## src/rtl/fifo_arb_pkg.sv

```systemverilog
// Shared definitions for the FIFO write arbiter: FSM state encoding and a
// ceiling-log2 helper used to size index and counter fields.
package fifo_arb_pkg;

    typedef enum logic {
        IDLE  = 1'b0,
        BURST = 1'b1
    } state_t;

    // Number of bits needed to index n distinct values (minimum 0).
    function automatic int clog2(input int n);
        int r;
        r = 0;
        while ((1 << r) < n) begin
            r = r + 1;
        end
        return r;
    endfunction

endpackage

```

## src/rtl/rr_arbiter.sv

```systemverilog
// Combinational round-robin picker: scans the request vector starting one
// position after ptr (wrapping) and reports the first requester found.
module rr_arbiter
    import fifo_arb_pkg::*;
#(
    parameter int NUM_REQ = 4,
    parameter int IW      = clog2(NUM_REQ)
) (
    input  logic [NUM_REQ-1:0] req,
    input  logic [IW-1:0]      ptr,
    output logic [IW-1:0]      winner,
    output logic               any_req
);

    int   idx;
    logic found;

    // First set bit at or after ptr+1, modulo NUM_REQ.
    always_comb begin
        winner = '0;
        found  = 1'b0;
        idx    = 0;
        for (int k = 1; k <= NUM_REQ; k++) begin
            idx = (int'(ptr) + k) % NUM_REQ;
            if (!found && req[IW'(idx)]) begin
                found  = 1'b1;
                winner = IW'(idx);
            end
        end
    end

    assign any_req = |req;

endmodule

```

## src/rtl/fifo_wr_arbiter.sv

```systemverilog
// Multiplexes NUM_REQ word streams into one FIFO write port. A granted
// requester keeps the port for up to MAX_BURST beats; at burst end the next
// owner is chosen round-robin in the same cycle so back-to-back bursts have
// no bubble. Only the very first grant out of IDLE costs one cycle.
module fifo_wr_arbiter
    import fifo_arb_pkg::*;
#(
    parameter int DATA_WIDTH = 32,
    parameter int NUM_REQ    = 4,
    parameter int MAX_BURST  = 4
) (
    input  logic                          clk,
    input  logic                          rst,
    input  logic [NUM_REQ-1:0]            req_valid,
    input  logic [NUM_REQ*DATA_WIDTH-1:0] req_data,
    output logic [NUM_REQ-1:0]            req_ready,
    input  logic                          fifo_full,
    output logic                          fifo_wr,
    output logic [DATA_WIDTH-1:0]         fifo_data,
    output logic [clog2(NUM_REQ)-1:0]     grant_id,
    output logic                          busy
);

    localparam int IW = clog2(NUM_REQ);
    localparam int BW = clog2(MAX_BURST) + 1;
    localparam logic [BW-1:0] LAST_BEAT = BW'(MAX_BURST - 1);
    localparam logic [IW-1:0] RST_PTR   = IW'(NUM_REQ - 1);

    state_t            state_q, state_d;
    logic [IW-1:0]     owner_q, owner_d;
    logic [IW-1:0]     rr_ptr_q, rr_ptr_d;
    logic [BW-1:0]     beat_cnt_q, beat_cnt_d;

    logic [NUM_REQ-1:0] owner_oh;
    logic [NUM_REQ-1:0] arb_req;
    logic [IW-1:0]      winner;
    logic               any_req;
    logic               owner_vld;
    logic               xfer;
    logic               burst_end;

    assign owner_oh  = NUM_REQ'(1) << owner_q;
    assign owner_vld = req_valid[owner_q];
    assign xfer      = (state_q == BURST) && owner_vld && !fifo_full && !rst;
    assign burst_end = !owner_vld || (xfer && (beat_cnt_q == LAST_BEAT));

    // Keep the outgoing owner out of the next grant while anyone else waits.
    always_comb begin
        arb_req = req_valid;
        if ((state_q == BURST) && owner_vld && (|(req_valid & ~owner_oh))) begin
            arb_req = req_valid & ~owner_oh;
        end
    end

    rr_arbiter #(
        .NUM_REQ (NUM_REQ),
        .IW      (IW)
    ) u_rr_arbiter (
        .req     (arb_req),
        .ptr     (rr_ptr_q),
        .winner  (winner),
        .any_req (any_req)
    );

    // State register: reset abandons any burst in progress.
    always_ff @(posedge clk) begin
        if (rst) begin
            state_q    <= IDLE;
            owner_q    <= '0;
            rr_ptr_q   <= RST_PTR;
            beat_cnt_q <= '0;
        end else begin
            state_q    <= state_d;
            owner_q    <= owner_d;
            rr_ptr_q   <= rr_ptr_d;
            beat_cnt_q <= beat_cnt_d;
        end
    end

    // Next-state: grant from IDLE, count beats, hand over or retire at burst end.
    always_comb begin
        state_d    = state_q;
        owner_d    = owner_q;
        rr_ptr_d   = rr_ptr_q;
        beat_cnt_d = beat_cnt_q;
        case (state_q)
            IDLE: begin
                if (any_req) begin
                    state_d    = BURST;
                    owner_d    = winner;
                    rr_ptr_d   = winner;
                    beat_cnt_d = '0;
                end
            end
            BURST: begin
                if (xfer) begin
                    beat_cnt_d = beat_cnt_q + BW'(1);
                end
                if (burst_end) begin
                    beat_cnt_d = '0;
                    if (any_req) begin
                        owner_d  = winner;
                        rr_ptr_d = winner;
                    end else begin
                        state_d = IDLE;
                    end
                end
            end
            default: begin
                state_d = IDLE;
            end
        endcase
    end

    // Outputs: zero-latency data pass-through from the current owner.
    always_comb begin
        req_ready = '0;
        if ((state_q == BURST) && !fifo_full && !rst) begin
            req_ready = owner_oh;
        end
        fifo_wr   = xfer;
        fifo_data = req_data[owner_q*DATA_WIDTH +: DATA_WIDTH];
        grant_id  = owner_q;
        busy      = (state_q == BURST);
    end

endmodule

```

## config.mk

```make
export PLATFORM = ihp-sg13g2
export DESIGN_NAME = fifo_wr_arbiter
export DESIGN_NICKNAME = d
export VERILOG_FILES = /design/src/rtl/fifo_arb_pkg.sv /design/src/rtl/rr_arbiter.sv /design/src/rtl/fifo_wr_arbiter.sv
export SDC_FILE = /design/constraint.sdc
export NUM_CORES = 1
export LEC_CHECK = 0
export BUFFER_PORTS_ARGS = -buffer_cell sg13g2_buf_2
export CAP_MARGIN = 40
export CELL_PAD_IN_SITES_DETAIL_PLACEMENT = 2
export CELL_PAD_IN_SITES_GLOBAL_PLACEMENT = 2
export CORE_AREA = 18 18 133 136
export DETAILED_ROUTE_END_ITERATION = 8
export DIE_AREA = 0 0 151 154
export PLACE_DENSITY = 0.79
export SLEW_MARGIN = 10
export SYNTH_ARGS = -nofsm -noshare
export SYNTH_HDL_FRONTEND = slang
export SYNTH_SLANG_ARGS = --single-unit
```

## constraint.sdc

```tcl
create_clock -name clk -period 1.34 [get_ports clk]
set_input_delay 0.134 -clock clk [delete_from_list [all_inputs] [get_ports clk]]
set_output_delay 0.134 -clock clk [all_outputs]
set_load 0.05 [all_outputs]
```

==> results of run 1 <==
## cell usage after synthesis (all sizes together)
cell / instances / area, um^2
mux4: 33 / 1260
buf: 15 / 142
nor3: 11 / 107
nor2: 10 / 72.6
a21oi: 9 / 81.6
nand2: 9 / 68.9
dfrbpq: 8 / 392
o21ai: 8 / 72.6
inv: 7 / 38.1
nand2b: 6 / 54.4
nor2b: 4 / 36.3
and3: 3 / 38.1
nand3: 3 / 27.2
nand4: 3 / 32.7
a22oi: 2 / 21.7
and2: 2 / 18.1
nor4: 2 / 21.8
or2: 2 / 18.1
or3: 2 / 25.4
a21o: 1 / 12.7
a221oi: 1 / 14.5
mux2: 1 / 18.1
nand3b: 1 / 12.7
tiehi: 1 / 7.26
## state kept, by name, summed over array words and instances, names as in the netlist
name	flops
beat_cnt_q	3
busy	1
grant_id	2
rr_ptr_q	2
## worst min-delay path, cell delays in order
cell	delay, ps
buf_2	70
inv_1	50
a22oi_1	70
## per-stage QoR
| stage | instances | setup TNS, ps |
|---|---|---|
| after floorplan | 151 | 0 |
| after global placement | 334 | -1.31 |
| after detailed placement | 334 | -130 |
| after CTS | 340 | 0 |
| after global routing | 341 | -26.1 |
| final | 341 | 0 |
## per-layer routing
| layer | vias up | routed length, um | global-route usage |
|---|---|---|---|
| Metal1 | 991 | - | - |
| Metal2 | 882 | 7870 | 0.200 |
| Metal3 | 25 | 4830 | 0.0982 |
| Metal4 | 0 | 218 | 0 |
| Metal5 | - | 0 | 0 |
## placed cells by master, fill, tap and decap left out, drive strengths merged
master	Yosys	layout
nand2	9	9
and2	2	2
inv	7	7
a21oi	9	9
a22oi	2	2
nor4	2	2
nor2b	4	4
or2	2	2
or3	2	2
o21ai	8	8
dfrbpq	8	8
a21o	1	1
nand3b	1	1
nand4	3	3
nor2	10	10
and3	3	3
nor3	11	11
buf	15	205
nand2b	6	6
tiehi	1	8
mux2	1	1
nand3	3	3
mux4	33	33
a221oi	1	1
## worst min path at each step
stage | startpoint | end | slack, ps | cells past startpoint
floorplan | beat_cnt_q[2] | beat_cnt_q[2] | 260 | 2
global placement | beat_cnt_q[2] | beat_cnt_q[2] | 270 | 2
detailed placement | beat_cnt_q[2] | beat_cnt_q[2] | 280 | 2
CTS | rst | rr_ptr_q[0] | 190 | 3
global route | rst | rr_ptr_q[0] | 200 | 3
finish | rst | rr_ptr_q[0] | 180 | 3
## kinds of logic (layout without fill, tap and decap cells)
logic type | count (synthesis) | count (layout) | synth area share
flops | 8 | 8 | 0.151
mux | 34 | 34 | 0.492
buf+inv | 22 | 212 | 0.0693
other cells | 1 | 8 | 0.00280
compound gates | 21 | 21 | 0.0784
simple gates | 58 | 58 | 0.206
## area by class of cell
| type | count | area (um^2) |
|---|---|---|
| tie cells | 8 | 58.1 |
| fillers | 959 | 8580 |
| flip-flops and latches | 8 | 396 |
| inverters | 7 | 38.1 |
| multi-input cells | 113 | 2050 |
| repair buffers | 201 | 1830 |
| clock buffers | 4 | 50.8 |
## power groups by stage
stage	Clock (mW)	Sequential (mW)	Combinational, mW
after detailed placement	0	0.378	1.38
after global placement	0	0.377	1.35
final	0.155	0.376	1.40
after floorplan	0	0.389	0.947
after CTS	0.157	0.375	1.39
after global routing	0.170	0.379	1.47
## repair_timing
| action | 4_1_cts | 5_1_grt |
|---|---|---|
| gates resized for setup | 7 | 9 |
| pin swaps | 1 | 2 |
| setup buffers | 2 | 1 |
| hold endpoints to repair | 0 | 0 |
| setup endpoints to repair | 34 | 33 |
==> results.md, run 1 <==
* Total power at 1.93 mW
* FF-to-FF setup slack at 110 ps
* Leak at 550 nW
* CP Launch Type: flop
* Drt pass-1 iters at 4
* R2R cell count at 8
* Layout Nets at roughly 480
* GRT Total Usage at 0.0721
* Max-cap violations at 0
* Tapcells at 0
* Critical Path AT at 1160 ps
* F_max at 0.772 GHz
* Switching Share at 0.444
* Slowest cell on the critical path: mux4_1
* Area Overhead vs Synth at 70.8%
* GPL Wtd Cong at 0.618
* CP Buf/Inv Count at 3
* CTS buffer count at 3
* Die width at between 150 and 200 um
* Crit path max fanout at 8
* PD cells at 436 nW/um^2
* Ant. Diodes at 0
* Shortest period the worst path allows at 1300 ps
* Clk pwr share at 0.080
* Detail Placement HPWL at approximately 12000 um
* Routed Antenna Nets at 0
* CTS tree: done
* Worst-path clk slew at 40 ps
* Max Buffers Root-to-Sink at 2
* Placed inst area at 4290 um^2
* Critical path's largest stage delay at 260 ps
* Avg Vias per Cell at 5.57
* Via count at 1898
* Clock Latency Late Sink at ~170 ps
* Core Util, Final at 0.340
* Clk root buf: buf_4
* Slew Limit Fails at 0
* Max-fanout violation count at 0
* Pint at 1.07 mW
* Ports at 175
* WL final at 12900 um
* Worst slew margin at 0.927
* Htree depth at 1
* PortBufs at 174
* Vias in the first global route at 2113
* Final hold viol count at 0
* Worst hold margin at 185 ps
* Maximum vdd drop at approximately 0.0031 V
* Net switching power at roughly 0.86 mW
* CP required at approximately 1200 ps
* Status: finished, final reports clean
* Synthesized area at between 2000 and 3000 um^2
* Critical R2R Launch: busy
* WL/cell at roughly 38 um
* Starting Density at 0.199
* Row count at 30
* Cell family with the largest share of critical-path delay: buffers and inverters
* First-pass GRT wire length at 17800 um
* Sequential cell area fraction in the yosys report at 0.151
* Post-Synthesis Cells at 144
* Flop pwr share at 0.195
* Worst slack at placement at -57.0 ps
* Setup WS post-layout at 44.8 ps
* Clock skew at ~3.8 ps
* Synth Register Bits at 8
* Largest net degree at the start of global routing at 9
* Number of distinct library cells after synthesis at 28
* Hold Path Class: in2reg
* CP Launch Point: grant_id[1]
* Final period utilization at 0.967
* Antenna violations before repair at 0
* Initial DRC Count at 70
* Residual DRC at 0
* Die Y at roughly 150 um
* Core Region at between 10000 and 15000 um^2
* Post-CTS Hold Fix Bufs at 0
* Overflow after GRT at 0
* Yosys warns at 1
* Share of layout cells above drive strength 1 at 0.581
* Logic pwr share at 0.725
* Crit path to: fifo_data[18]
* Crit path kind: reg2out
* Avg Inst Size Synth at between 15 and 20 um^2
* Final setup fails at 0
* Worst flop-to-flop path endpoint: grant_id[1]
* Worst slew pin tran at around 180 ps
* CTS Sinks at 8
* Unrepaired setup endpoints after global routing: yes
* CP Capture Type: primary output
* Worst path depth at 4
* Die area at 23300 um^2
* Finished Cell Area at 4430 um^2
* Cell Chain, Critical Path: buf_1 -> buf_4 -> mux4_1 -> buf_2
Power figures use the tool's default switching activity.
==> run 2, diff against run 1 <==
--- a/constraint.sdc
+++ b/constraint.sdc
@@ -3,2 +3,2 @@
 set_output_delay 0.134 -clock clk [all_outputs]
-set_load 0.05 [all_outputs]
+set_load 0.1 [all_outputs]
==> run 2 against run 1 <==
Global-route usage up 0.25 points. Setup slack better by 3.1 ps. Register-to-register slack worse by 40 ps. Clock power up 5%. Core utilization up 6.7 points. Power up 50%. Largest cell class is now buffers. First-iteration DRC count down 5.7%.
==> results.md, run 2 (synthesized netlist as in run 1, its figures left out) <==
* Die width at 151 um
* Clk root buf: buf_4
* Antenna violations before repair at 0
* Slowest cell on the critical path: mux4_1
* Row count at 30
* Status: finished, final reports clean
* Overflow after GRT at 0
* Shortest period the worst path allows at 1290 ps
* WL final at 13300 um
* Worst slew margin at 0.908
* First-pass GRT wire length at 18600 um
* CTS tree: done
* Tapcells at 0
* Post-CTS Hold Fix Bufs at 0
* Worst slew pin tran at 232 ps
* Most common cell after layout, fill and taps aside: buf_2
* Clock skew at 3.75 ps
* Layout Cells excl Fill at 339
* WL/cell at 39.2 um
* Metal3 GRT Util at 0.103
* Worst slack at placement at 3.98 ps
* Filler cell count at 872
* FF-to-FF setup slack at 70 ps
* Slew Limit Fails at 0
* GPL Wtd Cong at 0.614
* Routed Antenna Nets at 0
* Core Util, Final at 0.407
* Core Region at 13000 um^2
* Htree depth at 1
* Worst-path clk slew at approximately 40 ps
* Layout Nets at 475
* CTS buffer count at 3
* Crit path max fanout at 6
* Ant. Diodes at 0
* Final period utilization at 0.964
* Largest net degree at the start of global routing at 9
* CP required at ~1200 ps
* Final hold viol count at 0
* Maximum vdd drop at 0.00437 V
* Detail Placement HPWL at around 12000 um
* CTS Sinks at 8
* CP Capture Type: primary output
* Max-cap violations at 0
* PD cells at 546 nW/um^2
* Setup WS post-layout at around 48 ps
* Max reg flops at 3
* Initial DRC Count at 66
* GRT Total Usage at 0.0745
* Placed cells at approximately 330
* Crit path kind: reg2out
* Grt peak-use layer: Metal2
* Hold depth at 2
* Unrepaired setup endpoints after global routing: yes
* Leak at 528 nW
* Share of layout cells above drive strength 1 at 0.599
* F_max at 0.774 GHz
* CP Launch Type: flop
* Residual DRC at 0
* Cell Chain, Critical Path: buf_2 -> buf_1 -> mux4_1 -> buf_2
* Drt pass-1 iters at 4
* Hold Path Class: in2reg
* Setup TNS at 0 ps
* PortBufs at ~170
* Critical Path AT at 1160 ps
* Vias in the first global route at ~2200
* Via count at 1930
* Max-fanout violation count at 0
* Die Y at 154 um
* Avg Vias per Cell at 5.69
* Total power at between 2 and 3 mW
* R2R cell count at 8
* Max Buffers Root-to-Sink at 2
* Clock Latency Late Sink at about 170 ps
* Critical path's largest stage delay at 260 ps
* Cell mode on critical path: buf_2
* Starting Density at 0.199
* GRT Metal2 Usage at 0.205
* Most frequent cells in the layout: buf_2, mux4_1, buf_16
* Area Overhead vs Synth at 104%
* Die area at ~23000 um^2
* Most flops, register: beat_cnt_q
* Ports at 175
* GR Util Metal4 at 0
* Final setup fails at 0
[run 2: final cells by class]
cell class | instances | area [um^2] | area share
Clock buffer | 4 | 50.8 | 0.00959
Timing Repair Buffer | 199 | 2710 | 0.511
Inverter | 7 | 38.1 | 0.00719
Sequential cell | 8 | 397 | 0.0750
Tie cell | 8 | 58.1 | 0.0110
Multi-Input combinational cell | 113 | 2040 | 0.386
[run 2: power by group]
part / switching [mW] / total (mW) / internal (mW)
clock network: 0.0710 / 0.162 / 0.0906
logic: 1.27 / 2.35 / 1.09
registers: 0.0219 / 0.375 / 0.353
[run 2: timing repair]
item	4_1_cts	5_1_grt
setup buffers	0	2
pin swaps	0	2
gates resized for setup	11	10
setup endpoints to repair	28	20
cloned	0	0
[run 2: worst paths after layout]
kind	to	start
setup / recovery	fifo_data[5]	grant_id[1]
hold / removal	beat_cnt_q[1]	rst
setup reg to reg	grant_id[0]	busy
hold reg to reg	beat_cnt_q[2]	beat_cnt_q[2]
[run 2: stage by stage]
stage | instance area (um^2) | hold slack (ps)
after detailed placement | 5160 | 278
final | 5300 | 126
after CTS | 5240 | 124
after floorplan | 2780 | 256
after global routing | 5300 | 130
after global placement | 5160 | 273
[run 2: worst max-delay path, delay by kind of cell (launching register included)]
family	cells	cell delay (ps)
multiplexers	1	260
buffers and inverters	3	500
flip-flops	1	230
[run 2: metal layers]
layer / wire length, um / share of wire
Metal5: 3 / 0.00023
Metal4: 147 / 0.011
Metal2: 8200 / 0.62
Metal3: 4950 / 0.37
==> run 3, diff against run 2 <==
- ABC_AREA: default -> 1
- CORE_AREA: 18 18 133 136 -> 18 18 143 146
- DIE_AREA: 0 0 151 154 -> 0 0 161 164
- PLACE_DENSITY: 0.79 -> 0.78
- SYNTH_HIERARCHICAL: default -> 1
==> run 3 against run 2 <==
Core utilization up 3.3 points. Largest power group unchanged. Flip-flop and latch count stayed put. Critical endpoint is now grant_id[0]. Register-to-register slack worse by 460 ps. Setup slack lost 440 ps. Highest routed layer is now Metal4. The flow now finishes with violations (setup timing). Clock-buffer cell count unchanged. Die area grew 14%.
==> results.md, run 3 <==
* Status: complete, but fails checks
* Failing checks: setup timing
* Leak at 628 nW
* Final hold viol count at 0
* CTS Sinks at 8
* Post-synth top cells: a22oi_1, nand2_1, inv_1, nor2_1
* Share of layout cells above drive strength 1 at 0.629
* Placed inst area at 5790 um^2
* Detail Placement HPWL at 14500 um
* Max-fanout violation count at 0
* Drt pass-1 iters at 4
* Worst flop-to-flop path endpoint: grant_id[0]
* Post-synth top area cell: a22oi_1
* Htree depth at 1
* Max Buffers Root-to-Sink at 2
* Vias in the first global route at 2928
* Clock skew at between 0.6 and 0.7 ps
* CP Capture Type: flop
* CP required at 1380 ps
* Tapcells at 0
* First-pass GRT wire length at 24400 um
* Ports at around 180
* Starting Density at 0.167
* Crit path kind: reg2reg
* FF-to-FF setup slack at -390 ps
* Unrepaired setup endpoints after global routing: yes
* Worst slew margin at 0.900
* Row count at 33
* Max-cap violations at 0
* CTS tree: done
* Core Region at 15500 um^2
* Maximum vdd drop at 0.0249 V
* Via count at 2867
* Yosys warns at 4
* Avg Inst Size Synth at 10.4 um^2
* Largest net degree at the start of global routing at 9
* Max reg flops at 3
* R2R cell count at 16
* Shortest period the worst path allows at 1730 ps
* Overflow after GRT at 0
* Synthesized area at 2590 um^2
* Area Overhead vs Synth at 163%
* WL/cell at 39.3 um
* Antenna violations before repair at 0
* Worst path depth at 16
* Crit path max fanout at 7
* Routed Antenna Nets at 0
* Die width at about 160 um
* Filler cell count at 1037
* Initial DRC Count at 159
* Cell family with the largest share of critical-path delay: simple AND/OR/NAND/NOR gates
* Final setup fails at 43
* Post-synth top flop: dfrbpq_1
* Cell mode on critical path: nand2_2
* Avg Vias per Cell at ~5.7
* Cell Chain, Critical Path: nor2_2 -> inv_1 -> a22oi_1 -> nand2_1 -> and2_2 -> a21oi_2 -> nand2_2 -> nand2_2 -> nand2_2 -> nand2_2 -> buf_1 -> nor2_2 -> nor2b_2 -> nor2_2 -> nand3_1 -> a21oi_1
* CP Launch Type: flop
* Most frequent cells in the layout: buf_2, a22oi_1, nand2_2
* Crit path to: grant_id[0]
* Synth area leaders: a22oi_1, nand2_1, dfrbpq_1, nand2_2, nor2_1
* Most flops, register: beat_cnt_q
* PortBufs at ~170
* Setup WS post-layout at -393 ps
* Residual DRC at 0
* Critical path's largest stage delay at 220 ps
* Slew Limit Fails at 0
* Critical R2R Launch: grant_id[0]
* Clock Latency Late Sink at 160 ps
* Sequential cell area fraction in the yosys report at 0.151
* Most common cell in the synthesized netlist: a22oi_1
* CTS buffer count at 3
* Synth Register Bits at 8
* Worst slew pin tran at 250 ps
* Worst-path clk slew at roughly 40 ps
* Setup TNS at -5300 ps
* Die area at 26400 um^2
* Number of distinct library cells after synthesis at 22
* Top cell type's share of synthesized area at 0.281
* Clk root buf: buf_4
* Post-Synthesis Cells at 250
* Hold Path Class: in2reg
* Critical Path AT at roughly 1800 ps
* Most common cell after layout, fill and taps aside: buf_2
* Final period utilization at 1.29
* CP Launch Point: grant_id[0]
* GPL Wtd Cong at 0.614
* WL final at about 20000 um
* Ant. Diodes at 0
* Slowest cell on the critical path: dfrbpq_2
* PD cells at 973 nW/um^2
* CP Buf/Inv Count at 2
* Finished Cell Area at 6830 um^2
* Die Y at 164 um
* F_max at 0.577 GHz
* Layout Nets at around 640
* GRT Total Usage at 0.0839
## run 3: per-layer routing
layer	routed length [um]	GRT usage
Metal4	336	0
Metal3	8900	0.140
Metal2	10400	0.204
Metal5	0	0
## run 3: metrics by stage
step                hold WS (ps)  total power, mW  cells  setup WS [ps]  utilization
global placement             301             5.47    469           -148        0.373
floorplan                    187             3.09    257           -356            -
finish                       138             6.64    499           -393        0.440
global route                 144             6.86    499           -531        0.440
detailed placement           307             5.58    470           -307        0.374
CTS                          139             6.07    488           -311        0.407
## run 3: cell type report
type / count / area [um^2] / share of cell area
clock buffers: 4 / 50.8 / 0.00744
multi-input cells: 203 / 2120 / 0.311
tie cells: 8 / 58.1 / 0.00851
repair buffers: 253 / 4020 / 0.589
inverters: 23 / 176 / 0.0258
flip-flops and latches: 8 / 397 / 0.0582
## run 3: worst min path at each step
| stage | endpoint | cells after the start | start | slack (ps) |
|---|---|---|---|---|
| floorplan | busy | 1 | rst | 190 |
| global placement | busy | 2 | rst | 300 |
| detailed placement | grant_id[0] | 2 | rst | 310 |
| CTS | grant_id[0] | 2 | rst | 140 |
| global route | grant_id[0] | 2 | rst | 140 |
| finish | grant_id[0] | 2 | rst | 140 |
## run 3: what timing repair did
action / CTS / global route
setup endpoints to repair: 40 / 42
pin swaps: 22 / 43
hold buffers: 0 / 0
setup buffers: 14 / 14
gates resized for setup: 56 / 62
cloned: 0 / 0
## run 3: kinds of logic after synthesis
group                     share of synthesized area
DFF                                           0.151
and+or+nand+nor                               0.371
other                                       0.00280
buffers and inverters                         0.123
AOI/OAI and AO/OA                             0.330
xor gates and xnor gates                     0.0224
## run 3: report_power, final
part           total (mW)  internal, mW  switching [mW]
Clock               0.150        0.0903          0.0596
Combinational        6.04          2.83            3.22
Sequential          0.450         0.399          0.0512
Total                6.64          3.31            3.33
